==> src/rtl/sprite_line_renderer.sv <==
// Sprite line renderer: scans object RAM during the last physical line of each
// logical line, rasterises hits into a back line buffer, and shows the front buffer.
module sprite_line_renderer #(
    parameter int MAX_SPRITES  = 2,
    parameter int BITMAP_BYTES = 55,
    parameter int LINE_PIXELS  = 160,
    parameter int V_LAST       = 524
) (
    input  logic                               clk,
    input  logic                               rst_n,
    input  logic [9:0]                         pix_x,
    input  logic [9:0]                         pix_y,
    input  logic                               visible,
    input  logic                               line_start,
    output logic [$clog2(4*MAX_SPRITES)-1:0]   obj_rd_addr,
    input  logic [7:0]                         obj_rd_data,
    output logic [5:0]                         bmp_rd_addr,
    input  logic [7:0]                         bmp_rd_data,
    output logic                               pixel_on,
    output logic                               busy,
    output logic                               overrun
);

    localparam int OBJ_AW = $clog2(4*MAX_SPRITES);
    localparam int IDX_W  = (MAX_SPRITES > 1) ? $clog2(MAX_SPRITES) : 1;

    typedef enum logic [2:0] {
        IDLE     = 3'd0,
        CLEAR    = 3'd1,
        OBJ_RD   = 3'd2,
        CHECK    = 3'd3,
        PIX_ADDR = 3'd4,
        PIX_DATA = 3'd5,
        NEXT     = 3'd6
    } state_t;

    state_t                   state_q, state_d;
    logic [LINE_PIXELS-1:0]   buf0_q, buf0_d, buf1_q, buf1_d;
    logic [LINE_PIXELS-1:0]   back_s, back_d, front_s;
    logic                     sel_q, sel_d;
    logic [7:0]               t_q, t_d;
    logic [IDX_W-1:0]         idx_q, idx_d;
    logic [2:0]               cnt_q, cnt_d;
    logic [7:0]               x_q, x_d, y_q, y_d, off_q, off_d, size_q, size_d;
    logic [3:0]               sx_q, sx_d;
    logic [7:0]               bitoff_q, bitoff_d;
    logic [8:0]               baddr_q, baddr_d;
    logic [OBJ_AW-1:0]        obj_addr_q, obj_addr_d;
    logic [5:0]               bmp_addr_q, bmp_addr_d;
    logic                     pixel_q, pixel_d;
    logic                     busy_q, busy_d;
    logic                     overrun_q, overrun_d;

    logic                     start_s, swap_s;
    logic [7:0]               t_next_s, row_s, bitoff_next_s;
    logic [8:0]               baddr_next_s, px_s;
    logic [4:0]               width_s, height_s;
    logic                     hit_s;
    logic [7:0]               pix_idx_s;
    logic                     unused_pix_s;

    assign unused_pix_s = ^pix_x[1:0];

    // Line-boundary decode and sprite geometry shared by the FSM.
    always_comb begin
        start_s       = line_start && ((pix_y[1:0] == 2'b11) || (pix_y == 10'(V_LAST)));
        swap_s        = line_start && (pix_y[1:0] == 2'b00);
        t_next_s      = (pix_y == 10'(V_LAST)) ? 8'd0 : (pix_y[9:2] + 8'd1);
        width_s       = {1'b0, size_q[7:4]} + 5'd1;
        height_s      = {1'b0, size_q[3:0]} + 5'd1;
        hit_s         = (t_q >= y_q) && ({1'b0, t_q} < ({1'b0, y_q} + {4'd0, height_s}));
        row_s         = t_q - y_q;
        px_s          = {1'b0, x_q} + {5'd0, sx_q};
        front_s       = sel_q ? buf1_q : buf0_q;
        back_s        = sel_q ? buf0_q : buf1_q;
        pix_idx_s     = pix_x[9:2];
    end

    // Render FSM next state, buffer updates and registered-output next values.
    always_comb begin
        state_d   = state_q;
        sel_d     = sel_q;
        t_d       = t_q;
        idx_d     = idx_q;
        cnt_d     = cnt_q;
        x_d       = x_q;
        y_d       = y_q;
        off_d     = off_q;
        size_d    = size_q;
        sx_d      = sx_q;
        back_d    = back_s;
        overrun_d = 1'b0;

        case (state_q)
            IDLE: begin
                if (start_s) begin
                    state_d = CLEAR;
                    t_d     = t_next_s;
                end else begin
                    state_d = IDLE;
                end
            end
            CLEAR: begin
                back_d  = '0;
                idx_d   = '0;
                cnt_d   = 3'd0;
                state_d = OBJ_RD;
            end
            OBJ_RD: begin
                // Each captured byte is the RAM reply to the address of the previous cycle.
                cnt_d = cnt_q + 3'd1;
                case (cnt_q)
                    3'd1:    x_d    = obj_rd_data;
                    3'd2:    y_d    = obj_rd_data;
                    3'd3:    off_d  = obj_rd_data;
                    3'd4:    size_d = obj_rd_data;
                    default: cnt_d  = cnt_q + 3'd1;
                endcase
                if (cnt_q == 3'd4) begin
                    state_d = CHECK;
                end else begin
                    state_d = OBJ_RD;
                end
            end
            CHECK: begin
                if (hit_s) begin
                    sx_d    = 4'd0;
                    state_d = PIX_ADDR;
                end else begin
                    state_d = NEXT;
                end
            end
            PIX_ADDR: begin
                state_d = PIX_DATA;
            end
            PIX_DATA: begin
                if (bmp_rd_data[bitoff_q[2:0]] && (baddr_q < 9'(BITMAP_BYTES))
                        && (px_s < 9'(LINE_PIXELS))) begin
                    back_d[px_s[7:0]] = 1'b1;
                end else begin
                    back_d = back_s;
                end
                if (({1'b0, sx_q} + 5'd1) < width_s) begin
                    sx_d    = sx_q + 4'd1;
                    state_d = PIX_ADDR;
                end else begin
                    state_d = NEXT;
                end
            end
            NEXT: begin
                if ((int'(idx_q) + 1) < MAX_SPRITES) begin
                    idx_d   = idx_q + 1'b1;
                    cnt_d   = 3'd0;
                    state_d = OBJ_RD;
                end else begin
                    state_d = IDLE;
                end
            end
            default: begin
                state_d = IDLE;
            end
        endcase

        // A swap always happens; if it lands mid-render the render is abandoned unwritten.
        if (swap_s) begin
            sel_d = ~sel_q;
            if (state_q != IDLE) begin
                state_d   = IDLE;
                overrun_d = 1'b1;
                back_d    = back_s;
            end else begin
                overrun_d = 1'b0;
            end
        end else begin
            sel_d = sel_q;
        end

        if (sel_q) begin
            buf0_d = back_d;
            buf1_d = buf1_q;
        end else begin
            buf0_d = buf0_q;
            buf1_d = back_d;
        end

        bitoff_next_s = 8'(row_s * {3'd0, width_s}) + {4'd0, sx_d};
        baddr_next_s  = {1'b0, off_q} + {4'd0, bitoff_next_s[7:3]};

        if (state_d == PIX_ADDR) begin
            bitoff_d   = bitoff_next_s;
            baddr_d    = baddr_next_s;
            bmp_addr_d = baddr_next_s[5:0];
        end else begin
            bitoff_d   = bitoff_q;
            baddr_d    = baddr_q;
            bmp_addr_d = 6'd0;
        end

        if ((state_d == OBJ_RD) && (cnt_d < 3'd4)) begin
            obj_addr_d = OBJ_AW'(int'(idx_d) * 4 + int'(cnt_d));
        end else begin
            obj_addr_d = '0;
        end

        busy_d = (state_d != IDLE);

        if (visible && ({24'd0, pix_idx_s} < LINE_PIXELS)) begin
            pixel_d = front_s[pix_idx_s];
        end else begin
            pixel_d = 1'b0;
        end
    end

    // State, buffers, captured attributes and registered outputs.
    always_ff @(posedge clk or negedge rst_n) begin
        if (!rst_n) begin
            state_q    <= IDLE;
            buf0_q     <= '0;
            buf1_q     <= '0;
            sel_q      <= 1'b0;
            t_q        <= 8'd0;
            idx_q      <= '0;
            cnt_q      <= 3'd0;
            x_q        <= 8'd0;
            y_q        <= 8'd0;
            off_q      <= 8'd0;
            size_q     <= 8'd0;
            sx_q       <= 4'd0;
            bitoff_q   <= 8'd0;
            baddr_q    <= 9'd0;
            obj_addr_q <= '0;
            bmp_addr_q <= 6'd0;
            pixel_q    <= 1'b0;
            busy_q     <= 1'b0;
            overrun_q  <= 1'b0;
        end else begin
            state_q    <= state_d;
            buf0_q     <= buf0_d;
            buf1_q     <= buf1_d;
            sel_q      <= sel_d;
            t_q        <= t_d;
            idx_q      <= idx_d;
            cnt_q      <= cnt_d;
            x_q        <= x_d;
            y_q        <= y_d;
            off_q      <= off_d;
            size_q     <= size_d;
            sx_q       <= sx_d;
            bitoff_q   <= bitoff_d;
            baddr_q    <= baddr_d;
            obj_addr_q <= obj_addr_d;
            bmp_addr_q <= bmp_addr_d;
            pixel_q    <= pixel_d;
            busy_q     <= busy_d;
            overrun_q  <= overrun_d;
        end
    end

    assign obj_rd_addr = obj_addr_q;
    assign bmp_rd_addr = bmp_addr_q;
    assign pixel_on    = pixel_q;
    assign busy        = busy_q;
    assign overrun     = overrun_q;

endmodule

==> config.mk <==
export PLATFORM = ihp-sg13g2
export DESIGN_NAME = sprite_line_renderer
export DESIGN_NICKNAME = d
export VERILOG_FILES = /design/src/rtl/sprite_line_renderer.sv
export SDC_FILE = /design/constraint.sdc
export NUM_CORES = 1
export LEC_CHECK = 0
export ABC_AREA = 1
export BUFFER_PORTS_ARGS = -buffer_cell sg13g2_buf_2
export CORE_MARGIN = 25
export CORE_UTILIZATION = 50
export CTS_BUF_LIST = sg13g2_buf_4 sg13g2_buf_8
export CTS_CLUSTER_SIZE = 7
export DETAILED_ROUTE_END_ITERATION = 16
export HOLD_SLACK_MARGIN = 0.1
export PLACE_DENSITY = 0.69
export SLEW_MARGIN = 5
export SYNTH_ARGS = -nofsm -noshare
export SYNTH_HDL_FRONTEND = slang
export SYNTH_SLANG_ARGS = --single-unit
export TNS_END_PERCENT = 20
==> constraint.sdc <==
create_clock -name clk -period 4.8 [get_ports clk]
set_input_delay 0.96 -clock clk [delete_from_list [all_inputs] [get_ports clk]]
set_output_delay 0.96 -clock clk [all_outputs]
set_load 0.02 [all_outputs]
## After elaboration in Yosys (flattened, before gate mapping)

Cells that the tools add are included.

- Add/sub/neg operators: 14
- $mul: 1
- $lt $le $gt $ge: 12
- Equality and inequality tests: 14
- Mux-type cells: 33
- Bitwise operators: 2
- Reduce and logical (&&, ||, !) cells: 18

Operators with widths:

| operator | count |
|---|---|
| two-way mux 160 bit | 5 |
| case mux 160 bit (2 select lines) | 1 |
| OR 160 bit | 1 |
| case mux 3 bit (7 select lines) | 1 |
| adder 8 x 5 -> 9 bit | 2 |
| less-than comparator 8 x 9 -> 1 bit (second input constant) | 2 |
| adder 4 x 1 -> 5 bit (second input constant) | 3 |
| == test 3 x 2 -> 1 bit (second input constant) | 5 |
| == test 3 bit (second input constant) | 5 |
| two-way mux 3 bit | 4 |
| == test 10 bit (second input constant) | 1 |
| AND reduction 2 bit | 5 |
| adder 8 x 4 -> 9 bit | 1 |
| less-than comparator 8 x 9 -> 1 bit | 1 |
| less-than comparator 9 x 6 -> 1 bit (second input constant) | 1 |
| less-than comparator 9 x 8 -> 1 bit (second input constant) | 1 |
| two-way mux 1 bit | 9 |
| case mux 3 bit (3 select lines) | 1 |
| adder 8 x 1 -> 8 bit (second input constant) | 1 |
| adder 8 x 4 -> 8 bit | 1 |
| binary-select mux 1 bit (select 8 bit) | 1 |
| demux 1 bit (select 8 bit) | 1 |
| >= comparator 8 x 1 -> 1 bit (second input constant) | 1 |
| >= comparator 8 bit | 1 |
| 27 further kinds | 39 |

- Flip-flop bits (word level): 396
- Bits of input ports: 40
- Word-level logic and storage cells: 113

## Longest topological paths before layout

Gate-level depths: netlist of run 1.

- Depth after elaboration: 11
- Gate-level depth with buffers: 43

## Worst setup path before layout of run 1

Ideal clock, no wire load.

- Kind: register -> register
- From: register y_q[0]
- To: register baddr_q[7]
- Setup time: 117 ps
- Arrival: 2630 ps
- Data required time: 4683 ps
- Setup slack: 2053 ps
- Cell stages (with the launch flop): 37
- Path through: dfrbpq_1 buf_8 nor2_2 o21ai_1 nand2_2 nand2_2 nand2_2 nand2_2 nand4_1 a21oi_1 nor2_2 nand2_2 nand3_1 nand2_2 nand2_2 nand2_2 nand2_2 nand2_2 nand3_1 nand3_1 nand2_1 nand2_2 nand2_2 nor2_2 nand2_2 nand2_2 nand2_2 nand2_2 xor2_1 nor2_2 o21ai_1 nand2_2 nand2_2 nand3_1 nand2b_1 nand3_1 nand2_1

- Elaborated cells between the ends (all ways): 15

RTL lines:

| item | RTL line | text |
|---|---|---|
| start, declared | 44 | `logic [7:0] x_q, x_d, y_q, y_d, off_q, off_d, size_q, size_d;` |
| start signal, assigned | 245 | `y_q <= y_d;` |
| adder 8 x 5 -> 9 bit | 71 | `hit_s = (t_q >= y_q) && ({1'b0, t_q} < ({1'b0, y_q} + {4'd0, height_s}));` |
| less-than comparator 8 x 9 -> 1 bit | 71 |  |
| logical AND 1 bit * | 71 |  |
| two-way mux 4 bit * | 126 | `if (hit_s) begin` |
| case mux 4 bit (2 select lines) * | 94 | `case (state_q)` |
| named net sx_d[3] | 45 | `logic [3:0] sx_q, sx_d;` |
| adder 8 x 4 -> 8 bit * | 186 | `bitoff_next_s = 8'(row_s * {3'd0, width_s}) + {4'd0, sx_d};` |
| adder 8 x 5 -> 9 bit * | 187 | `baddr_next_s = {1'b0, off_q} + {4'd0, bitoff_next_s[7:3]};` |
| end signal, assigned | 250 | `baddr_q <= baddr_d;` |
| end, declared | 47 | `logic [8:0] baddr_q, baddr_d;` |

The timed path passes the listed nets; every way through them passes the cells marked *.
A chain may end at the register's enable or synchronous reset.

## Final worst setup path of run 1

- From: register y_q[0]
- To: register baddr_q[7]

- Longest elaborated chain between the ends: 8
- Elaborated cells between the ends (all ways): 15

RTL lines:

| item |
|---|
| parallel branches: the longest is 8 deep, another holds adder 8 x 5 -> 9 bit |

Several ways; the timed one is not identified.

==> results.yml, run 1 <==
critical_path:
  crit_type: "register to register"
  setup.worst_path.end_class: "register"
  cp_slowest_cell: "dfrbpq_1"
  cpLargestDelayFamily: "simple AND/OR/NAND/NOR gates"
  max_stage_delay_ps: 240
  crit_fanout: 5
  critPathLaunchType: "register"
  worst-endpoint-required_ps: 5030
  crit_buf_inv: 1
  worstPathArrival_ps: 3470
  cp_common_cell: "nand2_2"
outcome:
  status: "finished, violations left"
  violations: "fanout limit"
timing:
  setup_viol: 0
  fin_crit_sh_pct: 67.5
  worst_pin_slew_ps: 601
  rsz0062_at_grt: "no"
  min_period_ps: 3240
  hold_viol_final: 0
  fin_setup_tns_ps: 0
  slew_headroom_pct: 76.0
  maxSlewViolCount: 0
  fin_skew_ps: 15.6
  clock.fmax_ghz: 0.309
  drv_fanout: 1
  worst_hold_slack_ps: 294
synthesis:
  avgSynthCellArea_sq_um: 13.6
  syn_inst: 3041
  yosysTopAreaCell: "dfrbpq_1"
  synth_common_cells: "606 x o21ai_1, 518 x nand2_1, 396 x dfrbpq_1, 259 x nand3_1, 257 x nor2_1"
  synth_flop_cell: "dfrbpq_1"
  yosys_warnings: 1
  synthTopCellsByArea: "dfrbpq_1 47%, o21ai_1 13%, nand2_1 9.1%, nand3_1 5.7%, nor2_1 4.5%"
  yosysTopAreaCellShare_pct: 46.9
  synth-seq-area-share_pct: 46.9
  yosysMostFrequentCell: "o21ai_1"
  syn-num-nets: 3081
  ys_ff_latch: 396
  ys_types: 31
  synth_area_sq_um: 41400
clock_network:
  clock_path_buffers: 3
  cts_hold_buf: 0
  numCtsBuffers: 74
  path_clk_slew_ps: 30
  clkSinkCount: 396
  htreeDepth: 4
  tritoncts: "built"
  clk_latency_ps: 350
  ctsRootBufferMaster: "buf_8"
  postCtsSetupBuffers: 0
  post_cts_resized: 0
die:
  row_count: 75
  floorplan.tapcells: 0
  die_w_um: 338
  core_area_sq_um: 81400
  ioPinCount: 52
  initial_utilization_pct: 50.8
  chipHeight_um: 338
  die_area_sq_um: 114000
placed_design:
  portBuffers: 49
  place.gp.congestion: 0.494
  dp_cells: 3195
  dpl.hpwl_um: 66600
drt:
  routed_wl_um: 88100
  drc_errors: 0
  drt-wirelength-per-cell_um: 26.9
  vias: 21500
  viasPerCell: 6.56
  ant_nets: 0
  dr.pass1.iters: 5
  drt-initial-drc-count: 1362
pwr:
  total_power_w: 0.0163
  peakVddDrop_uv: 15400
  leakagePower_nw: 2540
  p_per_area_nw_per_um2: 366
grt:
  grt.total_usage_pct: 9.97
  grt_max_degree: 17
  antenna_found_initial: 0
  first_global_vias: 20700
  grt-ovfl-total: 0
  grt_pass1_wl_um: 137000
run:
  cap_violations: 0
final_layout:
  area_growth_pct: 7.45
  layout.nets: 3311
  stdcell_count: 3278
  antennaDiodeCount: 0
  drive_gt1_share_pct: 5.80
worst_hold_path:
  min_path_type: "register to register"
==> flip-flops by register name (all words and copies together) (netlist names), 8 cells and up <==
signal,flops
baddr_q,9
buf0_q,160
buf1_q,160
off_q,8
size_q,8
t_q,8
x_q,8
y_q,8
==> final cells by class <==
class	count	area, sq um
fill	4562	36900
inverter	231	1260
clock inverter	2	12.7
clock buffer	81	1910
timing repair buffer	371	2790
multi-input combinational	2197	19100
sequential	396	19400
==> routing by layer <==
metal | GRT usage (%) | up-vias | share of wire, % | wire [um]
Metal5 | 0 | - | 0.089 | 78
Metal4 | 0.393 | 9 | 5.3 | 4690
Metal3 | 15.8 | 698 | 44 | 38500
Metal2 | 24.6 | 10000 | 51 | 44800
Metal1 | - | 10800 | - | -
==> cells by family after synthesis <==
group / share of synthesized area [%]
buffers and inverters: 7.01
AND/OR/NAND/NOR: 25.7
multiplexers: 0.0439
AO/OA/AOI/OAI: 18.3
flip-flops: 46.9
XOR/XNOR: 2.04
==> metrics by stage <==
stage	cell area, sq um	setup WS (ps)	util, %
finish	44400	1560	54.6
global route	44400	1330	54.6
CTS	44400	1590	54.6
detailed placement	42500	1580	52.2
global placement	42500	1630	52.2
floorplan	41400	2050	-
==> worst reg2reg max path, delay by kind of cell, from the launching register on <==
kind,cells,stage delay [ps]
buffers and inverters,1,40
DFF,1,240
AOI/OAI and AO/OA,3,350
xor gates and xnor gates,2,310
and+or+nand+nor,28,2170
==> power breakdown <==
part / internal, W / switching (W)
registers: 0.00648 / 0.000485
logic: 0.00258 / 0.00459
clock network: 0.00124 / 0.000890
total: 0.0103 / 0.00596
==> final timing paths <==
check	end	depth (start not counted)	from	slack (ps)
setup / recovery	baddr_q[7]	34	y_q[0]	1560
hold / removal	buf0_q[23]	2	buf0_q[23]	290
setup reg to reg	baddr_q[7]	34	y_q[0]	1560
hold reg to reg	buf0_q[23]	2	buf0_q[23]	290
max in group asynchronous	busy	7	rst_n	2700
min in group asynchronous	buf1_q[119]	1	rst_n	900
==> placed cells by master, fill, tap and decap left out, types with 7 or more instances in the layout <==
cell	count
a21o_1	8
a22oi_1	7
buf_2	56
xor2_1	25
o21ai_1	606
nor3_1	58
nand2_2	36
buf_1	315
a21oi_1	198
nor2_1	257
dfrbpq_1	396
xnor2_1	33
buf_8	81
nand3_1	259
nand2_1	518
inv_1	229
nand3b_1	7
nand2b_1	125
nor2b_1	23
and2_1	8
nor2_2	7
Power figures use the tool's default switching activity.
==> inputs of run 2 (changes only) <==
- clock period: 4.8 -> 3.3 ns (I/O delays scaled with it)
==> run 2 against run 1 <==
Against the previous run:
- the run still ends with fanout limit unresolved
- fmax up 1.5%
- core utilization up 0.50 points
- non-clock buffer count rose by 43
- sequential share of layout area down 0.37 points
- wire length is 0.70% higher
- clock power grew 47%
- combinational power rose by 51%
- critical endpoint unchanged
- highest routed layer unchanged
==> results.yml, run 2 (same netlist as run 1, synthesis figures left out) <==
die:
  core_area_sq_um: 81400
  floorplan.tapcells: 0
  chipHeight_um: 338
  die_area_sq_um: 114000
  die_w_um: 338
  ioPinCount: 52
  initial_utilization_pct: 50.8
  row_count: 75
clock_network:
  path_clk_slew_ps: 30
  ctsRootBufferMaster: "buf_8"
  clk_latency_ps: 350
  clkSinkCount: 396
  tritoncts: "built"
  clock_path_buffers: 3
  htreeDepth: 4
  numCtsBuffers: 74
  cts_hold_buf: 0
timing:
  worst_pin_slew_ps: 522
  worst_hold_slack_ps: 296
  min_period_ps: 3190
  maxSlewViolCount: 0
  fin_skew_ps: 10.4
  fin_crit_sh_pct: 96.7
  clock.fmax_ghz: 0.313
  hold_viol_final: 0
  slew_headroom_pct: 79.2
  rsz0062_at_grt: "yes"
  setup_viol: 0
  drv_fanout: 1
  fin_setup_tns_ps: 0
final_layout:
  layout_common_cells: "606 x o21ai_1, 515 x nand2_1, 390 x dfrbpq_1"
  antennaDiodeCount: 0
  design_area_sq_um: 44800
  top_regs: "buf0_q (160), buf1_q (160), baddr_q (9)"
  fin_util_pct: 55.1
  layout.nets: 3354
  area_growth_pct: 8.44
  drive_gt1_share_pct: 6.39
  final_common_cell: "o21ai_1"
drt:
  viasPerCell: 6.60
  drt-initial-drc-count: 1251
  wl_metal4_um: 4660
  ant_nets: 0
  routed_wl_um: 88700
  dr.pass1.iters: 5
  wl_metal2_um: 44900
  drt-wirelength-per-cell_um: 26.7
  metal3_length_um: 39100
  vias: 21900
  drc_errors: 0
critical_path:
  setup.worst_path.end_class: "register"
  cp_common_cell: "nand2_2"
  worstPathArrival_ps: 3410
  crit_type: "register to register"
  critPathLaunchType: "register"
  max_stage_delay_ps: 230
  worst-endpoint-required_ps: 3520
  cp_slowest_cell: "nand4_1"
  crit_fanout: 5
placed_design:
  dpl.hpwl_um: 66600
  placed_area_sq_um: 42700
  portBuffers: 49
  place.gp.congestion: 0.495
run:
  cap_violations: 0
pwr:
  leakagePower_nw: 2520
  p_per_area_nw_per_um2: 537
  total_power_w: 0.0241
  peakVddDrop_uv: 49900
grt:
  antenna_found_initial: 0
  grt_pass1_wl_um: 138000
  grt.total_usage_pct: 10.0
  first_global_vias: 20700
  grt-ovfl-total: 0
  grt_max_degree: 17
outcome:
  status: "finished, violations left"
  violations: "fanout limit"
worst_hold_path:
  min_path_type: "register to register"
==> run 2: cell count changes in the layout (fill, tap and decap cells not counted), sizes merged <==
cell  delta
inv      -2
buf     +44
==> run 2: what timing repair did <==
item / in CTS / in global routing
setup endpoints to repair: 0 / 7
gates resized for setup: 0 / 12
setup buffers: 0 / 27
==> run 2: final timing paths <==
| kind | slack (ps) | to | startpoint | depth (start not counted) |
|---|---|---|---|---|
| worst max-delay path | 110 | baddr_q[7] | y_q[1] | 28 |
| worst max register to register | 110 | baddr_q[7] | y_q[1] | 28 |
| worst min-delay path | 300 | baddr_q[7] | baddr_q[7] | 2 |
| max in group asynchronous | 1760 | buf1_q[131] | rst_n | 5 |
| min in group asynchronous | 740 | buf0_q[113] | rst_n | 2 |
| worst min register to register | 300 | baddr_q[7] | baddr_q[7] | 2 |
==> run 2: final cells by class <==
cell class,instances,area (sq um)
fillers,4553,36500
flip-flops and latches,396,19400
multi-input cells,2197,19100
repair buffers,414,3160
clock buffers,82,1930
inverters,231,1260
==> run 2: power breakdown <==
part | switching [W] | total [W] | internal, W
clock | 0.00132 | 0.00314 | 0.00182
combinational | 0.00682 | 0.0108 | 0.00397
sequential | 0.000716 | 0.0101 | 0.00943
total | 0.00885 | 0.0241 | 0.0152
==> run 2: critical path, delay by kind of cell (launching register included) <==
family / cells / cell delay, ps
AND/OR/NAND/NOR: 16 / 1350
AO/OA/AOI/OAI: 3 / 400
flip-flops: 1 / 210
XOR/XNOR: 5 / 840
buffers and inverters: 4 / 260
==> run 2: through the flow <==
stage,setup slack [ps],instances
floorplan,553,3041
global placement,225,3211
detailed placement,81.9,3211
CTS,103,3293
global route,-174,3320
finish,108,3320
==> run 2: per-layer routing <==
metal | GRT usage (%) | share of wire, % | up-vias
Metal5 | 0 | 0.082 | -
Metal4 | 0.217 | 5.3 | 10
Metal1 | - | - | 10900
Metal3 | 15.9 | 44 | 765
Metal2 | 24.9 | 51 | 10200
==> inputs of run 3 (changes only) <==
- PLACE_DENSITY: 0.69 -> 0.68
==> run 3 against run 2 <==
Against the previous run:
- the run still ends with fanout limit unresolved
- non-clock buffer count grew 4
- critical path depth rose by 8
- core utilization about the same
- design area hardly changed
- via count fell by 0.25%
- sequential power is essentially flat
- largest power group unchanged
==> results.yml, run 3 (same netlist as run 1, synthesis figures left out) <==
die:
  initial_utilization_pct: 50.8
  core_area_sq_um: 81400
  die_area_sq_um: 114000
  floorplan.tapcells: 0
  die_w_um: 338
  chipHeight_um: 338
  row_count: 75
  ioPinCount: 52
timing:
  drv_fanout: 1
  min_period_ps: 3200
  maxSlewViolCount: 0
  rsz0062_at_grt: "yes"
  clock.fmax_ghz: 0.313
  fin_crit_sh_pct: 96.9
  slew_headroom_pct: 75.7
  setup_viol: 0
  fin_skew_ps: 10.2
  hold_viol_final: 0
  worst_pin_slew_ps: 608
  fin_setup_tns_ps: 0
  worst_hold_slack_ps: 294
final_layout:
  final_common_cell: "o21ai_1"
  layout.nets: 3358
  antennaDiodeCount: 0
  fin_util_pct: 55.2
  layout_common_cells: "606 x o21ai_1, 516 x nand2_1, 390 x dfrbpq_1"
  multi_input_area_sq_um: 19100
  area_growth_pct: 8.52
  design_area_sq_um: 44900
  top_regs: "buf0_q (160), buf1_q (160), baddr_q (9)"
  drive_gt1_share_pct: 6.74
  layout.area.seq_sq_um: 19400
  fill_cells: 4596
pwr:
  leakagePower_nw: 2510
  peakVddDrop_uv: 22000
  p_per_area_nw_per_um2: 534
clock_network:
  path_clk_slew_ps: 30
  numCtsBuffers: 74
  clk_latency_ps: 350
  clock_path_buffers: 3
  ctsRootBufferMaster: "buf_8"
  tritoncts: "built"
  htreeDepth: 4
  clkSinkCount: 396
placed_design:
  place.gp.congestion: 0.495
  dpl.hpwl_um: 68100
  portBuffers: 49
  placed_area_sq_um: 42800
drt:
  routed_wl_um: 90400
  viasPerCell: 6.58
  dr.pass1.iters: 5
  drt-initial-drc-count: 1395
  vias: 21900
  drt-wirelength-per-cell_um: 27.2
  ant_nets: 0
  drc_errors: 0
critical_path:
  max_stage_delay_ps: 210
  crit_fanout: 5
  r2r-start: "y_q[1]"
  path_depth: 36
  worstPathArrival_ps: 3420
  cp_common_cell: "nand2_2"
  critPathLaunchType: "register"
  cp_slowest_cell: "dfrbpq_2"
  crit_type: "register to register"
  startpoint: "y_q[1]"
  cpLargestDelayFamily: "simple AND/OR/NAND/NOR gates"
  ff2ff_path_depth: 36
  setup.worst_path.end_class: "register"
  crit_buf_inv: 4
  worst-endpoint-required_ps: 3520
worst_hold_path:
  hp-start: "baddr_q[7]"
  min_path_type: "register to register"
  hold-path-cell-count: 2
grt:
  grt_max_degree: 17
  grt.total_usage_pct: 10.2
  use_metal3_pct: 16.4
  first_global_vias: 21200
  antenna_found_initial: 0
  grt_pass1_wl_um: 140000
  metal2_usage_pct: 25.3
  metal4_usage_pct: 0.239
  busiest_layer: "Metal2"
  grt-ovfl-total: 0
outcome:
  status: "finished, violations left"
  violations: "fanout limit"
run:
  cap_violations: 0
-- run 3: cell types whose count changed in the layout (fill, tap and decap cells not counted), sizes merged --
cell / delta
buf: +3
inv: +2
-- run 3: final cells by class --
type / instances / share of cell area (%)
clock buffer: 81 / 4.26
timing repair buffer: 418 / 7.13
clock inverter: 2 / 0.0283
sequential: 396 / 43.3
multi-input combinational: 2197 / 42.5
inverter: 231 / 2.82
-- run 3: layer usage --
layer	vias up	wire, um
Metal5	-	53
Metal4	4	5030
Metal3	820	39700
Metal2	10100	45600
Metal1	10900	-
-- run 3: power by group --
group	total (W)	internal, W	switching (W)
clock	0.00311	0.00180	0.00130
combinational	0.0107	0.00394	0.00678
sequential	0.0101	0.00943	0.000710
total	0.0240	0.0152	0.00880
-- run 3: worst register-to-register path, delay by kind of cell (launching register included) --
kind | cells | stage delay [ps]
flip-flops | 1 | 210
buffers and inverters | 4 | 240
AO/OA/AOI/OAI | 6 | 610
AND/OR/NAND/NOR | 26 | 2010
-- run 3: final timing paths --
path,endpoint,slack (ps)
max,baddr_q[4],100
min in group asynchronous,buf0_q[142],630
max reg2reg,baddr_q[4],100
min,baddr_q[7],290
max in group asynchronous,buf0_q[18],1700
min reg2reg,baddr_q[7],290
-- run 3: through the flow --
stage          setup WS, ps  power, W  std cells
6_report                101    0.0240       3325
5_1_grt                -163    0.0256       3325
4_1_cts                53.9    0.0236       3303
3_5_place_dp           64.7    0.0205       3220
3_3_place_gp            230    0.0200       3220
2_1_floorplan           553    0.0181       3041
-- run 3: timing repair --
| item | CTS | global route |
|---|---|---|
| setup buffers | 0 | 22 |
| endpoints found under the setup margin | 0 | 10 |
| gates resized for setup | 0 | 13 |
| hold buffers | 0 | 0 |
